## config.mk

```make
export PLATFORM = asap7
export DESIGN_NAME = minterm_sweeper
export DESIGN_NICKNAME = d
export VERILOG_FILES = /design/src/rtl/minterm_pkg.sv /design/src/rtl/sweep_counter.sv /design/src/rtl/minterm_sweeper.sv
export SDC_FILE = /design/constraint.sdc
export NUM_CORES = 1
export LEC_CHECK = 0
export ABC_AREA = 1
export BUFFER_PORTS_ARGS = -buffer_cell BUFx2_ASAP7_75t_R
export CAP_MARGIN = 30
export CORE_MARGIN = 1
export CORE_UTILIZATION = 40
export CORNER = BC
export DETAILED_ROUTE_END_ITERATION = 16
export PLACE_DENSITY_LB_ADDON = 0.15
export RECOVER_POWER = 50
export SLEW_MARGIN = 10
export SYNTH_ARGS = -nofsm -noshare
export SYNTH_HDL_FRONTEND = slang
export SYNTH_SLANG_ARGS = --single-unit
```

## constraint.sdc

```tcl
# times in ps, capacitances in fF
create_clock -name clk -period 490 [get_ports clk]
set_input_delay 24.5 -clock clk [delete_from_list [all_inputs] [get_ports clk]]
set_output_delay 24.5 -clock clk [all_outputs]
set_load 0.5 [all_outputs]
```

## src/rtl/minterm_pkg.sv

```systemverilog
// Shared types for the minterm sweeper: FSM state encoding and the
// minterm-count helper used to size the truth table.
package minterm_pkg;

  typedef enum logic [1:0] {
    ST_IDLE  = 2'd0,
    ST_SWEEP = 2'd1,
    ST_DONE  = 2'd2
  } state_e;

  function automatic int n_minterms(input int n_in);
    return 1 << n_in;
  endfunction

endpackage

```

## src/rtl/sweep_counter.sv

```systemverilog
// N-bit minterm index counter with synchronous clear, count enable and a
// terminal-count flag marking the last minterm.
module sweep_counter #(
  parameter int WIDTH = 4
) (
  input  logic             clk,
  input  logic             reset,
  input  logic             i_clr,
  input  logic             i_en,
  output logic [WIDTH-1:0] o_count,
  output logic             o_tc
);

  logic [WIDTH-1:0] r_count;

  // NOTE: clocked state is written with non-blocking assignments only, so every
  // register samples pre-edge values regardless of block ordering.
  always_ff @(posedge clk) begin
    if (reset) begin
      r_count <= '0;
    end else if (i_clr) begin
      r_count <= '0;
    end else if (i_en) begin
      r_count <= r_count + WIDTH'(1);
    end
  end

  assign o_count = r_count;
  assign o_tc    = &r_count;

endmodule

```

## src/rtl/minterm_sweeper.sv

```systemverilog
// Programmable N-input Boolean function evaluator: sweeps every minterm of a
// runtime-loadable truth table and accumulates ON-set size and lowest ON index.
module minterm_sweeper
  import minterm_pkg::*;
#(
  parameter int                   N_IN    = 4,
  parameter logic [(1<<N_IN)-1:0] TT_INIT = 16'hEEE0
) (
  input  logic                 clk,
  input  logic                 reset,
  input  logic                 start,
  input  logic                 step_en,
  input  logic                 tt_load,
  input  logic [(1<<N_IN)-1:0] tt_in,
  output logic [N_IN-1:0]      in_vec,
  output logic                 q,
  output logic [N_IN-1:0]      q_idx,
  output logic                 q_valid,
  output logic                 busy,
  output logic                 done,
  output logic [N_IN:0]        ones_count,
  output logic                 found,
  output logic [N_IN-1:0]      first_one
);

  localparam int N_MINTERMS = n_minterms(N_IN);
  localparam int CW         = N_IN + 1;

  state_e                  r_state;
  state_e                  w_next_state;
  logic [N_MINTERMS-1:0]   r_table;
  logic                    r_q;
  logic [N_IN-1:0]         r_q_idx;
  logic                    r_q_valid;
  logic [N_IN:0]           r_ones_count;
  logic                    r_found;
  logic [N_IN-1:0]         r_first_one;

  logic                    w_step;
  logic                    w_clear;
  logic                    w_last;
  logic                    w_bit;
  logic [N_IN-1:0]         w_in_vec;
  logic                    w_busy;
  logic                    w_done;

  assign w_step  = (r_state == ST_SWEEP) && step_en;
  assign w_clear = (r_state == ST_IDLE) && start;
  assign w_bit   = r_table[w_in_vec];

  sweep_counter #(
    .WIDTH (N_IN)
  ) u_counter (
    .clk     (clk),
    .reset   (reset),
    .i_clr   (w_clear),
    .i_en    (w_step),
    .o_count (w_in_vec),
    .o_tc    (w_last)
  );

  always_ff @(posedge clk) begin
    if (reset) begin
      r_state <= ST_IDLE;
    end else begin
      r_state <= w_next_state;
    end
  end

  // NOTE: every signal driven here gets a default first so no path can leave
  // it unassigned and infer a latch.
  always_comb begin
    w_next_state = r_state;
    w_busy       = 1'b0;
    w_done       = 1'b0;
    unique case (r_state)
      ST_IDLE: begin
        if (start) w_next_state = ST_SWEEP;
      end
      ST_SWEEP: begin
        w_busy = 1'b1;
        if (w_step && w_last) w_next_state = ST_DONE;
      end
      ST_DONE: begin
        w_done       = 1'b1;
        w_next_state = ST_IDLE;
      end
      default: w_next_state = ST_IDLE;
    endcase
  end

  // NOTE: the truth table is a plain register, not a RAM, so it is reset to
  // TT_INIT like any other state.
  always_ff @(posedge clk) begin
    if (reset) begin
      r_table      <= TT_INIT;
      r_q          <= 1'b0;
      r_q_idx      <= '0;
      r_q_valid    <= 1'b0;
      r_ones_count <= '0;
      r_found      <= 1'b0;
      r_first_one  <= '0;
    end else begin
      r_q_valid <= 1'b0;
      unique case (r_state)
        ST_IDLE: begin
          // A load coincident with start lands before the first step reads the table.
          if (tt_load) r_table <= tt_in;
          if (start) begin
            r_ones_count <= '0;
            r_found      <= 1'b0;
            r_first_one  <= '0;
          end
        end
        ST_SWEEP: begin
          if (step_en) begin
            r_q       <= w_bit;
            r_q_idx   <= w_in_vec;
            r_q_valid <= 1'b1;
            if (w_bit) begin
              r_ones_count <= r_ones_count + CW'(1);
              if (!r_found) begin
                r_found     <= 1'b1;
                r_first_one <= w_in_vec;
              end
            end
          end
        end
        default: ;
      endcase
    end
  end

  assign in_vec     = w_in_vec;
  assign q          = r_q;
  assign q_idx      = r_q_idx;
  assign q_valid    = r_q_valid;
  assign busy       = w_busy;
  assign done       = w_done;
  assign ones_count = r_ones_count;
  assign found      = r_found;
  assign first_one  = r_first_one;

endmodule
```

==> impl_metrics.csv, run 1 <==
group,metric,value,unit
outcome,outcome,"completed",
worst_setup_path,cp_max_fo,20,
finish,finalNonFillerCells,376,
grt,grt_pass1_wl,994,µm
synthesis,synthCells,269,
finish,drive_gt1_frac,0.284,
die,die_h,11.0,µm
detailed_routing,drt_iter0_drc,33,
worst_setup_path,worstPathRequired,517,ps
placement,io_buffers,42,
detailed_routing,drcViolationCount,0,
finish,nets,330,
sta,setup_viol,0,
die,start_util,0.407,
die,io_pins,43,
worst_setup_path,worstSetupEndpointType,"flop",
clock_network,root_buffer,"BUFx2",
finish,utilization,0.457,
sta,period_needed,289,ps
sta,final_hold_viol_count,0,
finish,register_area,11.1,µm²
synthesis,yosys_warnings,1,
worst_setup_path,cp_slowest_cell,"DFFHQNx1",
placement,gp_congestion,0.542,
grt,grt_pass1_vias,2230,
sta,tightest_slew,156,ps
worst_setup_path,path_delay_family,"flip-flops",
worst_setup_path,path_cells,"INVx3 > NOR2x1 > OAI21x1 > AOI21x1 > OAI21x1 > NAND2x2 > NAND2x2 > NAND2x2 > NAND2x1 > AOI21x1",
sta,slew_violations,0,
worst_setup_path,cp_common_cell,"NAND2x2",
pwr,comb_power_share,0.205,
synthesis,yosysTopAreaCell,"DFFHQNx1",
synthesis,synthDominantCellAreaShare,0.341,
sta,period_share,0.590,
sta,max_clock_freq,3460,MHz
clock_network,cts_htree_levels,2,
clock_network,cts_resized,0,
worst_setup_path,rrSetupSlack,201,ps
grt,overflow,0,
synthesis,synth_area,32.5,µm²
pwr,peakVddDrop,1430,µV
detailed_routing,dr.pass1.iters,2,
finish,final_common_cell,"BUFx2",
pwr,p_int,183,µW
finish,fillCellCount,432,
sta,fin_tns_setup,0,ps
pwr,sw_frac_of_total,0.289,
detailed_routing,routed_wirelength,579,µm
worst_setup_path,arrival,316,ps
placement,dp.cells,363,
detailed_routing,detail-route-antenna-nets,0,
pwr,p_leak,0.0209,µW
synthesis,yosysUniqueCellTypes,26,
detailed_routing,vias,2169,
detailed_routing,wire_per_inst,1.54,µm
finish,area_growth,12.4,%
grt,grt_usage,0.0624,
worst_setup_path,path_buf_inv,1,
pwr,p_seq_frac,0.506,
synthesis,synth_area_leaders,"DFFHQNx1, AOI21x1, OAI21x1",
min_path,hp-class,"primary input to flop",
die,dieWidth,11.0,µm
die,rows,33,
pwr,power_switching,74.6,µW
die,core,79.9,µm²
run,max_cap_violations,0,
synthesis,yosysSeqAreaShare,0.341,
worst_setup_path,startpoint_type,"flop",
sta,hold_ws,3.11,ps
worst_setup_path,critical_path_class,"flop to flop",
pwr,p_total,258,µW
synthesis,synth_nets,290,
detailed_routing,vias_per_cell,5.77,
clock_network,clkTransAtPathRegs,27,ps
sta,relSlewSlack,0.512,
pwr,p_per_area,7060,nW/µm²
clock_network,clk_latency,39,ps
sta,grt_setup_unrepaired,"false",
finish,multi_input_area,17.0,µm²
die,dieArea,121,µm²
synthesis,postSynthAreaPerCell,0.121,µm²
grt,grt_max_degree,21,
placement,post-dp-hpwl,437,µm
sta,finalClockSkew,3.22,ps
finish,antenna_cells,0,
finish,final_cell_mix,"BUFx2, INVx1, DFFHQNx1",
clock_network,cts_buffers,5,
clock_network,clockBufferDepth,2,
pwr,pwr-share-clk,0.289,
clock_network,cts_sinks,38,
synthesis,ys_seq_elements,38,
clock_network,cts_tree,"built",
worst_setup_path,cp_slowest_stage_delay,104,ps
timing repair:
action                    in CTS  in global routing
hold buffers                   5                  0
setup buffers                  0                  0
hold endpoints to repair       5                  0
final timing paths:
| kind | from | endpoint | cells after the start |
|---|---|---|---|
| max reg2reg | u_counter.o_count[0]$_SDFFE_PP0P_ | ones_count[0]$_SDFFE_PP0P_ | 10 |
| min | tt_in[3] | r_table[3]$_SDFFE_PP0P_ | 2 |
| min reg2reg | first_one[3]$_SDFFE_PP0P_ | first_one[3]$_SDFFE_PP0P_ | 3 |
| max | u_counter.o_count[0]$_SDFFE_PP0P_ | ones_count[0]$_SDFFE_PP0P_ | 10 |
layout make-up:
type / count / share of cell area
Clock buffer: 8 / 0.0216
Multi-Input combinational cell: 166 / 0.466
Tap cell: 66 / 0.0527
Sequential cell: 38 / 0.304
Inverter: 51 / 0.0627
Timing Repair Buffer: 47 / 0.0938
state kept, by name (all words and copies together) (netlist names), 2 cells and up:
name,cells
r_state,2
u_counter.o_count,4
first_one,4
r_table,16
q_idx,4
ones_count,5
cells by family after synthesis:
group / after synthesis / share of synthesized area
xor+xnor: 1 / 0.00494
flops: 38 / 0.341
compound gates: 93 / 0.308
buf+inv: 65 / 0.135
simple gates: 72 / 0.211
power by group through the flow:
stage                     clock [µW]  combinational, µW  sequential, µW
after detailed placement           0               52.3             135
after global routing            79.3               55.9             131
after global placement             0               52.2             135
final                           74.6               52.8             130
after floorplan                    0               45.5             134
after CTS                       76.2               53.4             131
synth_stat cells:
master / instances
AO32x1: 1
OAI21x1: 22
NOR2x2: 4
NOR2x1: 24
BUFx12f: 3
XOR2x2: 1
BUFx3: 1
BUFx6f: 1
AND2x2: 3
NAND2x1: 25
NAND2x2: 3
INVx1: 45
AND3x1: 11
OA211x2: 3
INVx8: 1
BUFx2: 8
INVx2: 2
AOI21x1: 27
AO21x1: 22
DFFHQNx1: 38
AOI22x1: 1
BUFx16f: 1
OA21x2: 17
INVx4: 1
INVx3: 2
NAND3x1: 2
through the flow:
step	setup WS, ps	area [µm²]
finish	201	36.5
CTS	201	36.7
global placement	204	35.5
detailed placement	201	35.5
floorplan	290	32.5
global route	187	36.5
layer usage:
layer | global-route usage | up-vias | wire, µm
M1 | - | 933 | -
M4 | 0.0198 | 30 | 32
M6 | 0 | 0 | 0
M3 | 0.111 | 76 | 261
M2 | 0.152 | 1130 | 262
M7 | 0 | - | 0
M5 | 0.0220 | 0 | 22
worst reg2reg max path: cells and delay by family, from the launching register on:
| kind | cells | stage delay, ps |
|---|---|---|
| and+or+nand+nor | 5 | 93 |
| AOI/OAI and AO/OA | 4 | 44 |
| buffers and inverters | 1 | 37 |
| DFF | 1 | 104 |
Note: power is estimated with default switching activity, not from simulation.
==> inputs of run 2 (changes only) <==
==> constraint.sdc (replaced) <==
# times in ps, capacitances in fF
create_clock -name clk -period 260 [get_ports clk]
set_input_delay 13 -clock clk [delete_from_list [all_inputs] [get_ports clk]]
set_output_delay 13 -clock clk [all_outputs]
set_load 0.5 [all_outputs]
==> run 2 against run 1 <==
Against the previous run: sequential cell count unchanged; largest cell class unchanged; count of clock-buffer cells in the layout decreased by 1; non-clock buffer count increased by 22.
==> impl_metrics.csv, run 2 (synthesis results as in run 1) <==
group,metric,value,unit
die,core,79.9,µm²
pwr,p_per_area,13300,nW/µm²
die,dieWidth,11.0,µm
clock_network,clockBufferDepth,2,
worst_setup_path,crit_path_start,"u_counter.o_count[0]$_SDFFE_PP0P_",
sta,final_hold_viol_count,0,
clock_network,cts_setup_buffers,0,
clock_network,root_buffer,"BUFx2",
sta,relSlewSlack,0.671,
die,die_h,11.0,µm
detailed_routing,vias_per_cell,5.68,
finish,fillCellCount,487,
pwr,peakVddDrop,2970,µV
detailed_routing,detail-route-antenna-nets,0,
detailed_routing,wire_per_inst,1.49,µm
placement,io_buffers,42,
die,start_util,0.407,
sta,max_clock_freq,4370,MHz
detailed_routing,vias,2261,
worst_setup_path,reg2reg_depth,10,
clock_network,clkTransAtPathRegs,29,ps
min_path,hp-class,"primary input to flop",
clock_network,cts_htree_levels,2,
finish,largest_reg_flops,16,
finish,nets,352,
worst_setup_path,rr_endpoint,"ones_count[2]$_SDFFE_PP0P_",
die,dieArea,121,µm²
clock_network,cts_sinks,38,
clock_network,cts_buffers,5,
sta,finalClockSkew,4.01,ps
grt,grt_pass1_wl,997,µm
worst_setup_path,startpoint_type,"flop",
sta,period_needed,229,ps
sta,setup_viol,0,
grt,grt_usage,0.0637,
die,rows,33,
run,max_cap_violations,0,
worst_setup_path,critical_path_class,"flop to flop",
detailed_routing,wl_m2,267,µm
worst_setup_path,path_cells,"BUFx6f > NOR2x1 > OAI21x1 > AOI21x1 > OAI21x1 > NAND2x2 > NAND2x2 > NAND2x2 > OAI21x1 > NOR2x2",
detailed_routing,drt_iter0_drc,26,
worst_setup_path,cp_max_fo,17,
min_path,hold_path_depth,3,
min_path,min_to,"r_table[1]$_SDFFE_PP0P_",
grt,overflow,0,
sta,tightest_slew,105,ps
outcome,outcome,"completed",
min_path,hp-start,"tt_in[1]",
finish,antenna_cells,0,
finish,area_growth,18.4,%
sta,slew_violations,0,
clock_network,clk_latency,41,ps
worst_setup_path,rrSetupSlack,31,ps
placement,gp_congestion,0.541,
detailed_routing,dr.pass1.iters,3,
finish,regMostFlops,"r_table",
detailed_routing,routed_wirelength,594,µm
detailed_routing,wl_m4,34,µm
finish,final_cell_mix,"BUFx2, INVx1, DFFHQNx1",
worst_setup_path,cp_slowest_cell,"DFFHQNx1",
pwr,p_total,510,µW
worst_setup_path,worstSetupEndpointType,"flop",
worst_setup_path,cp_slowest_stage_delay,54,ps
detailed_routing,wl_m3,271,µm
die,io_pins,43,
detailed_routing,topRoutingLayerUsed,"M5",
worst_setup_path,reg2reg_from,"u_counter.o_count[0]$_SDFFE_PP0P_",
sta,fin_tns_setup,0,ps
detailed_routing,drcViolationCount,0,
finish,drive_gt1_frac,0.334,
sta,period_share,0.880,
sta,grt_setup_unrepaired,"false",
worst_setup_path,worstPathRequired,291,ps
grt,grt_max_degree,19,
grt,grt_pass1_vias,2252,
worst_setup_path,arrival,260,ps
pwr,p_leak,0.0226,µW
finish,final_common_cell,"BUFx2",
placement,post-dp-hpwl,440,µm
clock_network,cts_tree,"built",
-- run 2: cell types whose count changed in the layout (fill, tap and decap cells not counted) --
cell | previous run | this run
INVx3 | 2 | 3
INVx8 | 0 | 1
BUFx6f | 0 | 1
BUFx2 | 53 | 70
BUFx12 | 1 | 2
BUFx4f | 1 | 0
INVx1 | 49 | 48
BUFx3 | 0 | 3
-- run 2: repair_timing --
action / in CTS / in global routing
setup endpoints to repair: 0 / 0
endpoints found under the hold margin: 19 / 0
resized for setup: 0 / 0
hold buffers: 22 / 0
-- run 2: how the worst max path moves through the flow --
stage	endpoint	slack, ps	cells after the start
global route	ones_count[2]$_SDFFE_PP0P_	20	10
finish	ones_count[2]$_SDFFE_PP0P_	31	10
detailed placement	ones_count[3]$_SDFFE_PP0P_	36	10
floorplan	ones_count[1]$_SDFFE_PP0P_	60	11
global placement	ones_count[1]$_SDFFE_PP0P_	38	10
CTS	ones_count[1]$_SDFFE_PP0P_	35	10
-- run 2: per-stage QoR --
step / setup slack, ps / hold WS [ps] / util / std cells / instance area [µm²]
2_1_floorplan: 60.4 / 18.6 / - / 269 / 32.5
3_3_place_gp: 37.8 / 30.1 / 0.451 / 368 / 36.0
3_5_place_dp: 35.6 / 30.2 / 0.451 / 368 / 36.0
4_1_cts: 35.2 / 2.82 / 0.482 / 398 / 38.5
5_1_grt: 19.7 / 2.49 / 0.481 / 398 / 38.4
6_report: 31.3 / 3.70 / 0.481 / 398 / 38.4
-- run 2: where the power goes --
| group | internal (µW) | switching, µW |
|---|---|---|
| clock network | 80.1 | 77.1 |
| registers | 235 | 9.12 |
| logic | 49.6 | 59.0 |
| total | 364 | 145 |
-- run 2: final cells by class --
type | instances | area, µm² | area share
Clock buffer | 7 | 0.831 | 0.0216
Clock inverter | 1 | 0.0729 | 0.00190
Inverter | 51 | 2.39 | 0.0622
Multi-Input combinational cell | 166 | 17.0 | 0.442
Sequential cell | 38 | 11.1 | 0.288
Tap cell | 66 | 1.92 | 0.0501
Timing Repair Buffer | 69 | 5.15 | 0.134
-- run 2: layer usage --
| metal | global-route usage | vias to the layer above |
|---|---|---|
| M1 | - | 977 |
| M2 | 0.148 | 1183 |
| M3 | 0.121 | 73 |
| M4 | 0.0215 | 28 |
| M5 | 0.0199 | 0 |
| M6 | 0 | 0 |
| M7 | 0 | - |
-- run 2: critical path: cells and delay by family (launching register included) --
kind / cells / cell delay [ps]
compound gates: 4 / 46
buf+inv: 1 / 26
flops: 1 / 54
simple gates: 5 / 85
==> inputs of run 3 (changes only) <==
--- a/config.mk
+++ b/config.mk
@@ -12,6 +12,8 @@
 export CORE_UTILIZATION = 40
 export CORNER = BC
 export DETAILED_ROUTE_END_ITERATION = 16
+export GPL_ROUTABILITY_DRIVEN = 0
+export HOLD_SLACK_MARGIN = 8.0
 export PLACE_DENSITY_LB_ADDON = 0.15
 export RECOVER_POWER = 50
 export SLEW_MARGIN = 10
==> constraint.sdc (replaced) <==
# times in ps, capacitances in fF
create_clock -name clk -period 255 [get_ports clk]
set_input_delay 12.75 -clock clk [delete_from_list [all_inputs] [get_ports clk]]
set_output_delay 12.75 -clock clk [all_outputs]
set_load 0.5 [all_outputs]
==> run 3 against run 2 <==
Against the previous run: sequential share of layout area fell by 0.60 points; via count rose by 3.7%; clock skew fell by 0.74 ps; total power rose by 1.5%; sequential power rose by 2%; die area did not move; largest power group unchanged; routed wire length rose by 2.7%; fmax rose by 0.18%; worst setup slack got worse by 4.6 ps.
==> impl_metrics.csv, run 3 (synthesis results as in run 1) <==
group,metric,value,unit
die,start_util,0.407,
placement,io_buffers,42,
finish,regMostFlops,"r_table",
placement,post-dp-hpwl,441,µm
pwr,power_switching,145,µW
sta,layout_setup_ws,26.7,ps
pwr,comb_power_share,0.222,
detailed_routing,dr.pass1.iters,3,
outcome,outcome,"completed",
detailed_routing,drt_iter0_drc,49,
finish,fin_area,39.3,µm²
clock_network,cts_resized,0,
worst_setup_path,startpoint_type,"flop",
clock_network,cts_tree,"built",
sta,grt_setup_unrepaired,"false",
grt,grt_usage,0.0640,
worst_setup_path,cp_max_fo,17,
sta,max_clock_freq,4380,MHz
detailed_routing,detail-route-antenna-nets,0,
finish,nets,364,
sta,period_needed,228,ps
finish,final_common_cell,"BUFx2",
sta,slew_violations,0,
worst_setup_path,critical_path_class,"flop to flop",
detailed_routing,wl_m4,39,µm
pwr,pwr-share-clk,0.298,
sta,finalClockSkew,3.26,ps
sta,relSlewSlack,0.668,
detailed_routing,vias_per_cell,5.73,
clock_network,cts_setup_buffers,0,
die,dieArea,121,µm²
die,rows,33,
grt,grt_max_degree,19,
grt,grt_pass1_vias,2268,
finish,utilization,0.492,
sta,setup_viol,0,
detailed_routing,routed_wirelength,610,µm
sta,period_share,0.895,
finish,register_area,11.1,µm²
min_path,hp-class,"primary input to flop",
sta,tightest_slew,106,ps
sta,fin_tns_setup,0,ps
clock_network,cts_sinks,38,
detailed_routing,vias,2345,
finish,multi_input_area,17.0,µm²
die,dieWidth,11.0,µm
finish,final_cell_mix,"BUFx2, INVx1, DFFHQNx1",
clock_network,clkTransAtPathRegs,26,ps
detailed_routing,wl_m3,283,µm
pwr,p_seq_frac,0.480,
worst_setup_path,worstPathRequired,286,ps
finish,drive_gt1_frac,0.356,
grt,overflow,0,
placement,placed_cell_area,36.0,µm²
placement,place_ws,30.3,ps
pwr,p_leak,0.0232,µW
grt,grt_pass1_wl,1010,µm
detailed_routing,wl_m2,270,µm
clock_network,clockBufferDepth,2,
die,die_h,11.0,µm
pwr,peakVddDrop,3260,µV
pwr,p_per_area,13200,nW/µm²
detailed_routing,drcViolationCount,0,
run,max_cap_violations,0,
finish,largest_reg_flops,16,
worst_setup_path,arrival,259,ps
finish,antenna_cells,0,
pwr,sw_frac_of_total,0.281,
finish,area_growth,20.9,%
detailed_routing,wire_per_inst,1.49,µm
clock_network,clk_latency,39,ps
pwr,p_int,372,µW
sta,final_hold_viol_count,0,
worst_setup_path,worstSetupEndpointType,"flop",
clock_network,cts_buffers,5,
clock_network,cts_htree_levels,2,
finish,fillCellCount,479,
clock_network,root_buffer,"BUFx2",
die,core,79.9,µm²
die,io_pins,43,
[run 3: cell count changes in the layout (fill, tap and decap cells not counted)]
cell   before  now
BUFx2      70   81
INVx3       3    2
BUFx3       3    4
[run 3: power groups by stage]
| stage | clock network, µW | logic, µW | registers [µW] |
|---|---|---|---|
| after floorplan | 0 | 87.5 | 257 |
| after global placement | 0 | 104 | 258 |
| final | 154 | 115 | 249 |
| after detailed placement | 0 | 104 | 258 |
| after CTS | 157 | 115 | 249 |
| after global routing | 163 | 121 | 250 |
[run 3: cell type report]
| class | instances | area share |
|---|---|---|
| clock buffers | 7 | 0.0212 |
| well taps | 66 | 0.0490 |
| multi-input cells | 166 | 0.433 |
| inverters | 51 | 0.0609 |
| repair buffers | 81 | 0.154 |
| flip-flops and latches | 38 | 0.282 |
[run 3: routing by layer]
metal  GRT usage  vias to the layer above  share of wire
M4        0.0218                       29          0.064
M7             0                        -              0
M3         0.122                       90           0.46
M2         0.150                     1226           0.44
M1             -                     1000              -
M6             0                        0              0
M5        0.0179                        0          0.028
[run 3: worst max-delay path, cell delays in order, from the launching register on]
cell	delay (ps)
DFFHQNx1	54
BUFx6f	25
NOR2x1	16
OAI21x1	9
AOI21x1	11
OAI21x1	12
NAND2x2	15
NAND2x2	21
NAND2x2	24
OAI21x1	13
NOR2x2	9
[run 3: stage by stage]
stage          cells  hold WS, ps  power, µW
2_1_floorplan    269         18.3        344
3_3_place_gp     368         29.9        362
3_5_place_dp     368         29.9        362
4_1_cts          407         8.08        521
5_1_grt          409         8.67        534
6_report         409         8.76        517
[run 3: final timing paths]
kind,from,endpoint,slack [ps],cells past startpoint
worst min-delay path,tt_in[5],r_table[5]$_SDFFE_PP1P_,9,4
worst max-delay path,u_counter.o_count[0]$_SDFFE_PP0P_,ones_count[1]$_SDFFE_PP0P_,27,10
worst min register to register,first_one[3]$_SDFFE_PP0P_,first_one[3]$_SDFFE_PP0P_,44,3
worst max register to register,u_counter.o_count[0]$_SDFFE_PP0P_,ones_count[1]$_SDFFE_PP0P_,27,10
[run 3: what timing repair did]
item                       CTS  global route
hold endpoints to repair    25             2
hold buffers                32             2
setup endpoints to repair    0             0
